==> src/rtl/vector_writeback_seq_pkg.sv <==
// ---------------------------------------------------------------------------
// vector_wb_pkg
// Shared types and helpers for the vector writeback sequencer.
//   wb_src_t   : operation select carried with each instruction
//   wb_state_t : sequencer FSM states
//   beat_count : memory beats needed to move one vector
//   beat_width : width of a counter that indexes those beats (min 1 bit)
// ---------------------------------------------------------------------------
package vector_wb_pkg;

    typedef enum logic [1:0] {
        WB_MEM   = 2'd0,
        WB_ALU   = 2'd1,
        WB_IMM   = 2'd2,
        WB_STORE = 2'd3
    } wb_src_t;

    typedef enum logic [1:0] {
        IDLE   = 2'd0,
        ACCESS = 2'd1,
        DRAIN  = 2'd2
    } wb_state_t;

    function automatic int beat_count(input int vec_size, input int mem_ports);
        return vec_size / mem_ports;
    endfunction

    function automatic int beat_width(input int beats);
        return (beats > 1) ? $clog2(beats) : 1;
    endfunction

endpackage

==> src/rtl/vector_writeback_seq_if.sv <==
// ---------------------------------------------------------------------------
// vector_writeback_seq_if
// Instruction-in / writeback-out bundle of the vector writeback sequencer.
//   master : execute-side driver (offers instructions, observes retire)
//   slave  : the sequencer itself
// Signals: in_valid/in_ready handshake, in_src/in_rd/in_addr/in_imm/in_alu/
// in_store instruction payload, out_valid/wb_en/wb_rd/wb_data retire port.
// ---------------------------------------------------------------------------
interface vector_writeback_seq_if #(
    parameter int VEC_SIZE = 4,
    parameter int REG_SIZE = 16,
    parameter int ADDR_W   = 16,
    parameter int RD_W     = 4
) ();
    import vector_wb_pkg::*;

    logic                               in_valid;
    logic                               in_ready;
    wb_src_t                            in_src;
    logic [RD_W-1:0]                    in_rd;
    logic [ADDR_W-1:0]                  in_addr;
    logic [REG_SIZE-1:0]                in_imm;
    logic [VEC_SIZE-1:0][REG_SIZE-1:0]  in_alu;
    logic [VEC_SIZE-1:0][REG_SIZE-1:0]  in_store;
    logic                               out_valid;
    logic                               wb_en;
    logic [RD_W-1:0]                    wb_rd;
    logic [VEC_SIZE-1:0][REG_SIZE-1:0]  wb_data;

    modport master (
        output in_valid, in_src, in_rd, in_addr, in_imm, in_alu, in_store,
        input  in_ready, out_valid, wb_en, wb_rd, wb_data
    );

    modport slave (
        input  in_valid, in_src, in_rd, in_addr, in_imm, in_alu, in_store,
        output in_ready, out_valid, wb_en, wb_rd, wb_data
    );

endinterface

==> src/rtl/vector_writeback_seq_data_memory.sv <==
// ---------------------------------------------------------------------------
// vector_data_memory
// MEM_PORTS-lane data RAM, synchronous write and registered read.
//   clk     : clock
//   i_addr  : per-lane element address
//   i_wdata : per-lane write data
//   i_we    : per-lane write enable
//   o_rdata : per-lane read data, valid the cycle after i_addr
// Contents are never reset. A read of an address written on the same edge
// returns the old contents.
// ---------------------------------------------------------------------------
module vector_data_memory #(
    parameter int MEM_PORTS = 2,
    parameter int MEM_DATA  = 8,
    parameter int MEM_DEPTH = 256,
    parameter int AW        = $clog2(MEM_DEPTH)
) (
    input  logic                               clk,
    input  logic [MEM_PORTS-1:0][AW-1:0]       i_addr,
    input  logic [MEM_PORTS-1:0][MEM_DATA-1:0] i_wdata,
    input  logic [MEM_PORTS-1:0]               i_we,
    output logic [MEM_PORTS-1:0][MEM_DATA-1:0] o_rdata
);
    localparam int PW = (MEM_PORTS > 1) ? $clog2(MEM_PORTS) : 1;

    logic [MEM_DATA-1:0]               r_mem [MEM_DEPTH];
    logic [MEM_PORTS-1:0][MEM_DATA-1:0] r_rdata;

    // All lanes share one process so the array has a single writer.
    always_ff @(posedge clk) begin
        for (int p = 0; p < MEM_PORTS; p++) begin
            if (i_we[PW'(p)]) begin
                r_mem[i_addr[PW'(p)]] <= i_wdata[PW'(p)];
            end
            r_rdata[PW'(p)] <= r_mem[i_addr[PW'(p)]];
        end
    end

    assign o_rdata = r_rdata;

endmodule

==> src/rtl/vector_writeback_seq.sv <==
// ---------------------------------------------------------------------------
// vector_writeback_seq
// Retires one vector instruction at a time: ALU writeback, immediate
// broadcast, vector load or vector store. Memory traffic moves MEM_PORTS
// lanes per beat, so a vector takes VEC_SIZE/MEM_PORTS beats.
//   clk : clock
//   rst : asynchronous active-high reset (memory contents survive)
//   bus : vector_writeback_seq_if.slave (instruction in, retire out)
// Build option: define VECTOR_WB_SIGN_EXT_LOAD_EN to sign-extend loaded
// elements; otherwise they are zero-extended.
// ---------------------------------------------------------------------------
module vector_writeback_seq
    import vector_wb_pkg::*;
#(
    parameter int VEC_SIZE  = 4,
    parameter int REG_SIZE  = 16,
    parameter int MEM_DATA  = 8,
    parameter int MEM_PORTS = 2,
    parameter int MEM_DEPTH = 256,
    parameter int ADDR_W    = 16,
    parameter int RD_W      = 4
) (
    input  logic                  clk,
    input  logic                  rst,
    vector_writeback_seq_if.slave bus
);
    localparam int BEATS  = beat_count(VEC_SIZE, MEM_PORTS);
    localparam int BEAT_W = beat_width(BEATS);
    localparam int MEM_AW = $clog2(MEM_DEPTH);
    localparam logic [BEAT_W-1:0] LAST_BEAT = BEAT_W'(BEATS - 1);

    wb_state_t                          r_state, w_state_next;
    logic [BEAT_W-1:0]                  r_beat;
    logic [MEM_AW-1:0]                  r_addr;
    logic [VEC_SIZE-1:0][MEM_DATA-1:0]  r_store, w_store_shift, w_in_store_lo;
    logic [VEC_SIZE-1:0][REG_SIZE-1:0]  r_buf, w_buf_next, w_imm_vec;
    logic [RD_W-1:0]                    r_rd;
    wb_src_t                            r_src;
    logic                               r_cap_valid;
    logic                               r_out_valid, r_wb_en;
    logic [RD_W-1:0]                    r_wb_rd;
    logic [VEC_SIZE-1:0][REG_SIZE-1:0]  r_wb_data;
    logic                               w_accept, w_last_beat, w_mem_we, w_in_ready;
    logic [MEM_PORTS-1:0][MEM_AW-1:0]   w_mem_addr;
    logic [MEM_PORTS-1:0][MEM_DATA-1:0] w_mem_wdata, w_mem_rdata;
    logic [MEM_PORTS-1:0]               w_mem_we_vec;
    logic [VEC_SIZE-1:0]                w_unused_store_hi;
    logic                               w_unused_addr_hi;

    function automatic logic [REG_SIZE-1:0] extend_elem(input logic [MEM_DATA-1:0] d);
        logic [REG_SIZE-1:0] v;
`ifdef VECTOR_WB_SIGN_EXT_LOAD_EN
        v = {REG_SIZE{d[MEM_DATA-1]}};
`else
        v = '0;
`endif
        v[MEM_DATA-1:0] = d;
        return v;
    endfunction

    // ---------------- FSM ----------------
    always_ff @(posedge clk or posedge rst) begin
        if (rst) r_state <= IDLE;
        else     r_state <= w_state_next;
    end

    always_comb begin
        w_state_next = r_state;
        w_in_ready   = 1'b0;
        w_accept     = 1'b0;
        w_last_beat  = 1'b0;
        w_mem_we     = 1'b0;
        case (r_state)
            IDLE: begin
                w_in_ready = 1'b1;
                w_accept   = bus.in_valid;
                if (bus.in_valid && (bus.in_src == WB_MEM || bus.in_src == WB_STORE))
                    w_state_next = ACCESS;
            end
            ACCESS: begin
                // Leaving ACCESS asynchronously on reset drops the write
                // enable before the edge that would finish the current beat.
                w_mem_we = (r_src == WB_STORE);
                if (r_beat == LAST_BEAT) begin
                    w_last_beat  = 1'b1;
                    w_state_next = (r_src == WB_MEM) ? DRAIN : IDLE;
                end
            end
            DRAIN:   w_state_next = IDLE;
            default: w_state_next = IDLE;
        endcase
    end

    // ---------------- memory lanes ----------------
    // The store vector and load buffer shift by MEM_PORTS lanes per beat, so
    // memory port p always pairs with vector slot p and no lane mux is needed.
    genvar gi;
    generate
        for (gi = 0; gi < MEM_PORTS; gi++) begin : g_port
            assign w_mem_addr[gi]   = r_addr + MEM_AW'(gi);
            assign w_mem_wdata[gi]  = r_store[gi];
            assign w_mem_we_vec[gi] = w_mem_we;
        end

        for (gi = 0; gi < VEC_SIZE; gi++) begin : g_lane
            assign w_in_store_lo[gi] = bus.in_store[gi][MEM_DATA-1:0];
            assign w_imm_vec[gi]     = bus.in_imm;
            if (gi < VEC_SIZE - MEM_PORTS) begin : g_shift
                assign w_store_shift[gi] = r_store[gi+MEM_PORTS];
                assign w_buf_next[gi]    = r_buf[gi+MEM_PORTS];
            end else begin : g_fill
                // Newly read beat enters at the top; after the last capture
                // the first beat has shifted down into lanes 0..MEM_PORTS-1.
                assign w_store_shift[gi] = '0;
                assign w_buf_next[gi]    = extend_elem(w_mem_rdata[gi-(VEC_SIZE-MEM_PORTS)]);
            end
            if (REG_SIZE > MEM_DATA) begin : g_hi
                assign w_unused_store_hi[gi] = ^bus.in_store[gi][REG_SIZE-1:MEM_DATA];
            end else begin : g_nohi
                assign w_unused_store_hi[gi] = 1'b0;
            end
        end

        if (ADDR_W > MEM_AW) begin : g_addr_hi
            assign w_unused_addr_hi = ^bus.in_addr[ADDR_W-1:MEM_AW];
        end else begin : g_addr_nohi
            assign w_unused_addr_hi = 1'b0;
        end
    endgenerate

    vector_data_memory #(
        .MEM_PORTS (MEM_PORTS),
        .MEM_DATA  (MEM_DATA),
        .MEM_DEPTH (MEM_DEPTH),
        .AW        (MEM_AW)
    ) u_mem (
        .clk     (clk),
        .i_addr  (w_mem_addr),
        .i_wdata (w_mem_wdata),
        .i_we    (w_mem_we_vec),
        .o_rdata (w_mem_rdata)
    );

    // ---------------- datapath ----------------
    always_ff @(posedge clk or posedge rst) begin
        if (rst) begin
            r_beat      <= '0;
            r_addr      <= '0;
            r_store     <= '0;
            r_buf       <= '0;
            r_rd        <= '0;
            r_src       <= WB_ALU;
            r_cap_valid <= 1'b0;
            r_out_valid <= 1'b0;
            r_wb_en     <= 1'b0;
            r_wb_rd     <= '0;
            r_wb_data   <= '0;
        end else begin
            r_out_valid <= 1'b0;
            r_wb_en     <= 1'b0;
            // Read data for the beat presented last cycle arrives now.
            r_cap_valid <= (r_state == ACCESS) && (r_src == WB_MEM);
            if (r_cap_valid) r_buf <= w_buf_next;

            case (r_state)
                IDLE: begin
                    if (w_accept) begin
                        case (bus.in_src)
                            WB_ALU: begin
                                r_out_valid <= 1'b1;
                                r_wb_en     <= 1'b1;
                                r_wb_rd     <= bus.in_rd;
                                r_wb_data   <= bus.in_alu;
                            end
                            WB_IMM: begin
                                r_out_valid <= 1'b1;
                                r_wb_en     <= 1'b1;
                                r_wb_rd     <= bus.in_rd;
                                r_wb_data   <= w_imm_vec;
                            end
                            default: begin
                                r_addr  <= bus.in_addr[MEM_AW-1:0];
                                r_store <= w_in_store_lo;
                                r_rd    <= bus.in_rd;
                                r_src   <= bus.in_src;
                                r_beat  <= '0;
                            end
                        endcase
                    end
                end
                ACCESS: begin
                    r_beat  <= w_last_beat ? '0 : r_beat + 1'b1;
                    r_addr  <= r_addr + MEM_AW'(MEM_PORTS);
                    r_store <= w_store_shift;
                    // A store retires without touching the register file.
                    if (w_last_beat && r_src == WB_STORE) r_out_valid <= 1'b1;
                end
                DRAIN: begin
                    r_out_valid <= 1'b1;
                    r_wb_en     <= 1'b1;
                    r_wb_rd     <= r_rd;
                    r_wb_data   <= w_buf_next;
                end
                default: ;
            endcase
        end
    end

    assign bus.in_ready  = w_in_ready;
    assign bus.out_valid = r_out_valid;
    assign bus.wb_en     = r_wb_en;
    assign bus.wb_rd     = r_wb_rd;
    assign bus.wb_data   = r_wb_data;

endmodule

==> src/flat_wrapper.sv <==
// flat-port wrapper written by rule: the top's interface ports become plain ports
module vector_writeback_seq_flat import vector_wb_pkg::*;
#(
    parameter int VEC_SIZE  = 4,
    parameter int REG_SIZE  = 16,
    parameter int MEM_DATA  = 8,
    parameter int MEM_PORTS = 2,
    parameter int MEM_DEPTH = 256,
    parameter int ADDR_W    = 16,
    parameter int RD_W      = 4
)
  (clk, rst, bus_in_valid, bus_in_src, bus_in_rd, bus_in_addr, bus_in_imm, bus_in_alu, bus_in_store, bus_in_ready, bus_out_valid, bus_wb_en, bus_wb_rd, bus_wb_data);
  vector_writeback_seq_if #(.VEC_SIZE(VEC_SIZE), .REG_SIZE(REG_SIZE), .ADDR_W(ADDR_W), .RD_W(RD_W)) bus_i ();
  input  logic clk;
  input  logic rst;
  input wire logic [$bits(bus_i.in_valid)-1:0] bus_in_valid;
  input wire logic [$bits(bus_i.in_src)-1:0] bus_in_src;
  input wire logic [$bits(bus_i.in_rd)-1:0] bus_in_rd;
  input wire logic [$bits(bus_i.in_addr)-1:0] bus_in_addr;
  input wire logic [$bits(bus_i.in_imm)-1:0] bus_in_imm;
  input wire logic [$bits(bus_i.in_alu)-1:0] bus_in_alu;
  input wire logic [$bits(bus_i.in_store)-1:0] bus_in_store;
  output wire logic [$bits(bus_i.in_ready)-1:0] bus_in_ready;
  output wire logic [$bits(bus_i.out_valid)-1:0] bus_out_valid;
  output wire logic [$bits(bus_i.wb_en)-1:0] bus_wb_en;
  output wire logic [$bits(bus_i.wb_rd)-1:0] bus_wb_rd;
  output wire logic [$bits(bus_i.wb_data)-1:0] bus_wb_data;
  assign bus_i.in_valid = bus_in_valid;
  assign bus_i.in_src = bus_in_src;
  assign bus_i.in_rd = bus_in_rd;
  assign bus_i.in_addr = bus_in_addr;
  assign bus_i.in_imm = bus_in_imm;
  assign bus_i.in_alu = bus_in_alu;
  assign bus_i.in_store = bus_in_store;
  assign bus_in_ready = bus_i.in_ready;
  assign bus_out_valid = bus_i.out_valid;
  assign bus_wb_en = bus_i.wb_en;
  assign bus_wb_rd = bus_i.wb_rd;
  assign bus_wb_data = bus_i.wb_data;
  vector_writeback_seq #(.VEC_SIZE(VEC_SIZE), .REG_SIZE(REG_SIZE), .MEM_DATA(MEM_DATA), .MEM_PORTS(MEM_PORTS), .MEM_DEPTH(MEM_DEPTH), .ADDR_W(ADDR_W), .RD_W(RD_W)) u_core (.clk(clk), .rst(rst), .bus(bus_i));
endmodule
==> config.mk <==
export PLATFORM = ihp-sg13g2
export DESIGN_NAME = vector_writeback_seq_flat
export DESIGN_NICKNAME = d
export VERILOG_FILES = /design/src/rtl/vector_writeback_seq_pkg.sv /design/src/rtl/vector_writeback_seq_if.sv /design/src/rtl/vector_writeback_seq_data_memory.sv /design/src/rtl/vector_writeback_seq.sv /design/src/flat_wrapper.sv
export SDC_FILE = /design/constraint.sdc
export NUM_CORES = 2
export LEC_CHECK = 0
export ABC_AREA = 1
export ABC_CLOCK_PERIOD_IN_PS = 2150
export BUFFER_PORTS_ARGS = -buffer_cell sg13g2_buf_2
export CORE_MARGIN = 25
export CORE_UTILIZATION = 56
export DETAILED_ROUTE_END_ITERATION = 10
export PLACE_DENSITY = 0.81
export SYNTH_ARGS = -nofsm -noshare
export SYNTH_HDL_FRONTEND = slang
export SYNTH_SLANG_ARGS = --single-unit
export TNS_END_PERCENT = 1
==> constraint.sdc <==
create_clock -name clk -period 2.15 [get_ports clk]
set_input_delay 0.215 -clock clk [delete_from_list [all_inputs] [get_ports clk]]
set_output_delay 0.215 -clock clk [all_outputs]
set_load 0.02 [all_outputs]
==> run summary <==
Hold EP: u_core.r_addr[1]
cell count of the worst hold path: 3
TritonCTS Buffers: 352
relative max-transition margin: 76.6%
die area: 419,000 µm²
total number of vias: 95,600
Synth Cell Area: 200,000 µm²
synth unique cells: 30
layout cell share with drive strength beyond 1: 8.13%
critical path startpoint: u_core.r_addr[0]
Worst path slowest cell: dfrbpq_2
WL final: 458,000 µm
failing checks: max-fanout violations
die span in y: 648 µm
area share of the largest cell type after synthesis: 53.1%
Int Pwr: 0.0963 W
Die Width: 648 µm
CTS tree: built
Max Slew Vio Count: 0
status: complete, but fails checks
Syn-to-layout area delta: 17.1%
Max clock buf depth: 4
DRC Markers: 0
Final Hold Viols: 0
WP data required: 2.48 ns
Clk Latency, worst-skew pair: 0.47 ns
reg2reg setup slack: 0.02 ns
Final GP Congestion: 0.529
CTS Sinks: 2,168
Vias/cell: 5.87
Arr. time, crit path: 2.46 ns
number of global-route vias before repair: 90,300
min-delay src: bus_in_addr[1]
max-cap violations: 0
Power Total: 0.130 W
sequential cell area fraction in the yosys report: 53.1%
Static Leak: 9040 nW
final core utilization: 66.1%
Max stage delay on crit path: 0.25 ns
nature of the critical path startpoint: flop
wire length per cell: 28.1 µm
1st-pass router iterations: 5
Reg2Reg Depth: 16
grt ovf: 0
DRT antenna net count: 0
Fill cells: 16,700
Final WS setup: 0.0194 ns
Tcrit/Tclk final: 99.1%
# Post-CTS Setup Buffers: 0
clock power share: 30.7%
clock transition at the registers of the reported paths: 0.03 ns
sw power: 0.0337 W
core area: 354,000 µm²
CP Class: flop to flop
crit-path cells: nand2_2 -> buf_1 -> buf_8 -> buf_4 -> buf_1 -> o21ai_1 -> nor2_1 -> nor2_1 -> nor2_1 -> nand2_1 -> nand2_1 -> nand2_1 -> nor2_2 -> buf_2 -> nor2b_1 -> nand2_1
Buf/Inv on CP: 5
pwr/cell area: 555 nW/µm²
first-pass GRT wire length: 672,000 µm
worst-margin pin slew: 0.587 ns
Top delay family on crit path: simple AND/OR/NAND/NOR gates
HPWL after detailed placement: 331,000 µm
leading area contributor after synthesis: dfrbpq_1
worst-path maximum fanout: 8
syn_area_per_cell: 15.4 µm²
Root Buffer: buf_16
Area contributors post-synth: dfrbpq_1, nand2_1, o21ai_1
Logic pwr share: 20.3%
buffers added on ports: 183
highest clock rate: 469 MHz
VDD IR max: 0.0187 V
row count: 157
R2R Path End: u_core.u_mem.o_rdata[0]
initial core utilization: 56.4%
initial antenna violation count: 3
synth warn: 26
initial detailed-routing violation count: 7,479
Crit path top cell by count: nand2_1
largest net degree at the start of global routing: 17
worst min-delay path class: input port to flop
post-layout min period: 2.13 ns
crit end category: flop
switching share of power: 25.9%
max-fanout violation count: 1
Mapped Cells: 13,000
number of H-tree levels: 6
Total Routing Usage GR: 13.5%
Tapcell Cnt: 0
RSZ-0062 raised after global routing: yes
post-synthesis register bit count: 2,168
Boundary Pins: 240
Layout Nets: 16,400
Post-Route Skew: 0.0161 ns
Final setup viols: 0
DP Worst Slack: -0.165 ns
Reg power frac: 49.0%
reg-to-reg critical path startpoint: u_core.r_addr[0]
## final cells by class
class | instances | area (µm²) | share of cell area (%)
multi-input cells | 9030 | 71500 | 30.5
repair buffers | 2067 | 20400 | 8.69
diodes | 1 | 5.44 | 0.00232
tie cells | 2056 | 14900 | 6.37
inverters | 579 | 3210 | 1.37
clock buffers | 397 | 18000 | 7.69
flip-flops and latches | 2168 | 106000 | 45.3
## cell families (layout without fill, tap and decap cells)
group | Yosys count | count (layout) | share of synthesized area, %
compound gates | 2672 | 2672 | 12.2
flops | 2168 | 2168 | 53.1
simple gates | 6347 | 6347 | 23.4
xor+xnor | 2 | 2 | 0.0145
buf+inv | 1760 | 3043 | 11.2
other cells | 1 | 2057 | 0.00363
mux | 9 | 9 | 0.0816
## metrics by stage
stage	area [µm²]	hold slack (ns)	std cells	TNS, ns
4_1_cts	234000	0.00442	16300	-0.0145
3_5_place_dp	214000	0.257	15800	-0.534
6_report	234000	0.145	16300	0
2_1_floorplan	215000	0.242	15000	0
5_1_grt	234000	0.0231	16300	-0.762
3_3_place_gp	214000	0.263	15800	-0.470
## worst register-to-register path, stage delays in order (launching register included)
cell and delay [ns]:
dfrbpq_2 0.25, nand2_2 0.09, buf_1 0.13, buf_8 0.13, buf_4 0.16, buf_1 0.16, o21ai_1 0.08, nor2_1 0.11
nor2_1 0.09, nor2_1 0.08, nand2_1 0.08, nand2_1 0.08, nand2_1 0.10, nor2_2 0.17, buf_2 0.13, nor2b_1 0.09
nand2_1 0.07
## power groups by stage
stage                     combinational, W  sequential [W]  clock [W]
after floorplan                     0.0150          0.0637          0
after global placement              0.0248          0.0638          0
final                               0.0265          0.0637     0.0399
after CTS                           0.0257          0.0636     0.0396
after detailed placement            0.0252          0.0640          0
after global routing                0.0285          0.0639     0.0411
## flip-flops by register name, indices dropped and copies added (netlist names)
name,flops
u_core.u_mem.r_mem,2048
u_core.bus.wb_data,64
u_core.r_store,16
u_core.r_addr,8
u_core.r_buf,8
u_core.u_mem.o_rdata,8
u_core.bus.wb_rd,4
u_core.r_rd,4
u_core.r_src,2
u_core.r_state,2
u_core.bus.out_valid,1
u_core.bus.wb_en,1
u_core.r_beat,1
u_core.r_cap_valid,1
## routing by layer
metal | part of all wire, % | routed length [µm] | track usage [%]
Metal4 | 8.5 | 38900 | 1.35
Metal3 | 44 | 200000 | 21.4
Metal2 | 48 | 219000 | 32.5
Metal5 | 0.15 | 676 | 0.0112
## how the worst max path moves through the flow
stage	to	depth (start not counted)
finish	u_core.u_mem.o_rdata[0]	16
CTS	u_core.u_mem.o_rdata[0]	17
global placement	u_core.u_mem.o_rdata[0]	17
detailed placement	u_core.u_mem.o_rdata[0]	17
floorplan	u_core.u_mem.r_mem[205][5]	17
global route	u_core.u_mem.o_rdata[0]	20
## Yosys cell counts
cell / instances
inv_4: 3
o21ai_1: 2591
nand2_1: 4685
inv_2: 5
xnor2_1: 2
inv_8: 2
a221oi_1: 3
tiehi: 1
buf_8: 330
and2_1: 4
a21oi_1: 41
nand3b_1: 1
nand2_2: 120
nor3_2: 1
a22oi_1: 37
mux2_1: 9
buf_2: 79
nand3_1: 141
dfrbpq_1: 2168
nor2b_1: 10
nor2_1: 1362
buf_4: 438
nor2_2: 2
nand4_1: 1
nor3_1: 10
nor2b_2: 2
buf_16: 51
buf_1: 283
inv_1: 569
nand2b_1: 8
## placed cells by master, fill, tap and decap left out, types with 24 or more instances in the layout
cell,count
inv_1,567
a22oi_1,37
dlygate4sd3_1,139
nand3_1,141
o21ai_1,2591
buf_16,404
nor2_1,1340
nand2_1,4667
a21oi_1,41
nand2_2,138
tiehi,2056
dfrbpq_1,2166
buf_8,133
buf_4,105
buf_2,498
buf_1,1185
nor2_2,24
## what timing repair did
| action | in CTS | in global routing |
|---|---|---|
| setup endpoints to repair | 15 | 169 |
| pin swaps | 0 | 2 |
| endpoints found under the hold margin | 97 | 0 |
| gates resized for setup | 12 | 60 |
| hold buffers | 139 | 0 |
No activity file was read; power rests on OpenSTA's default activity.
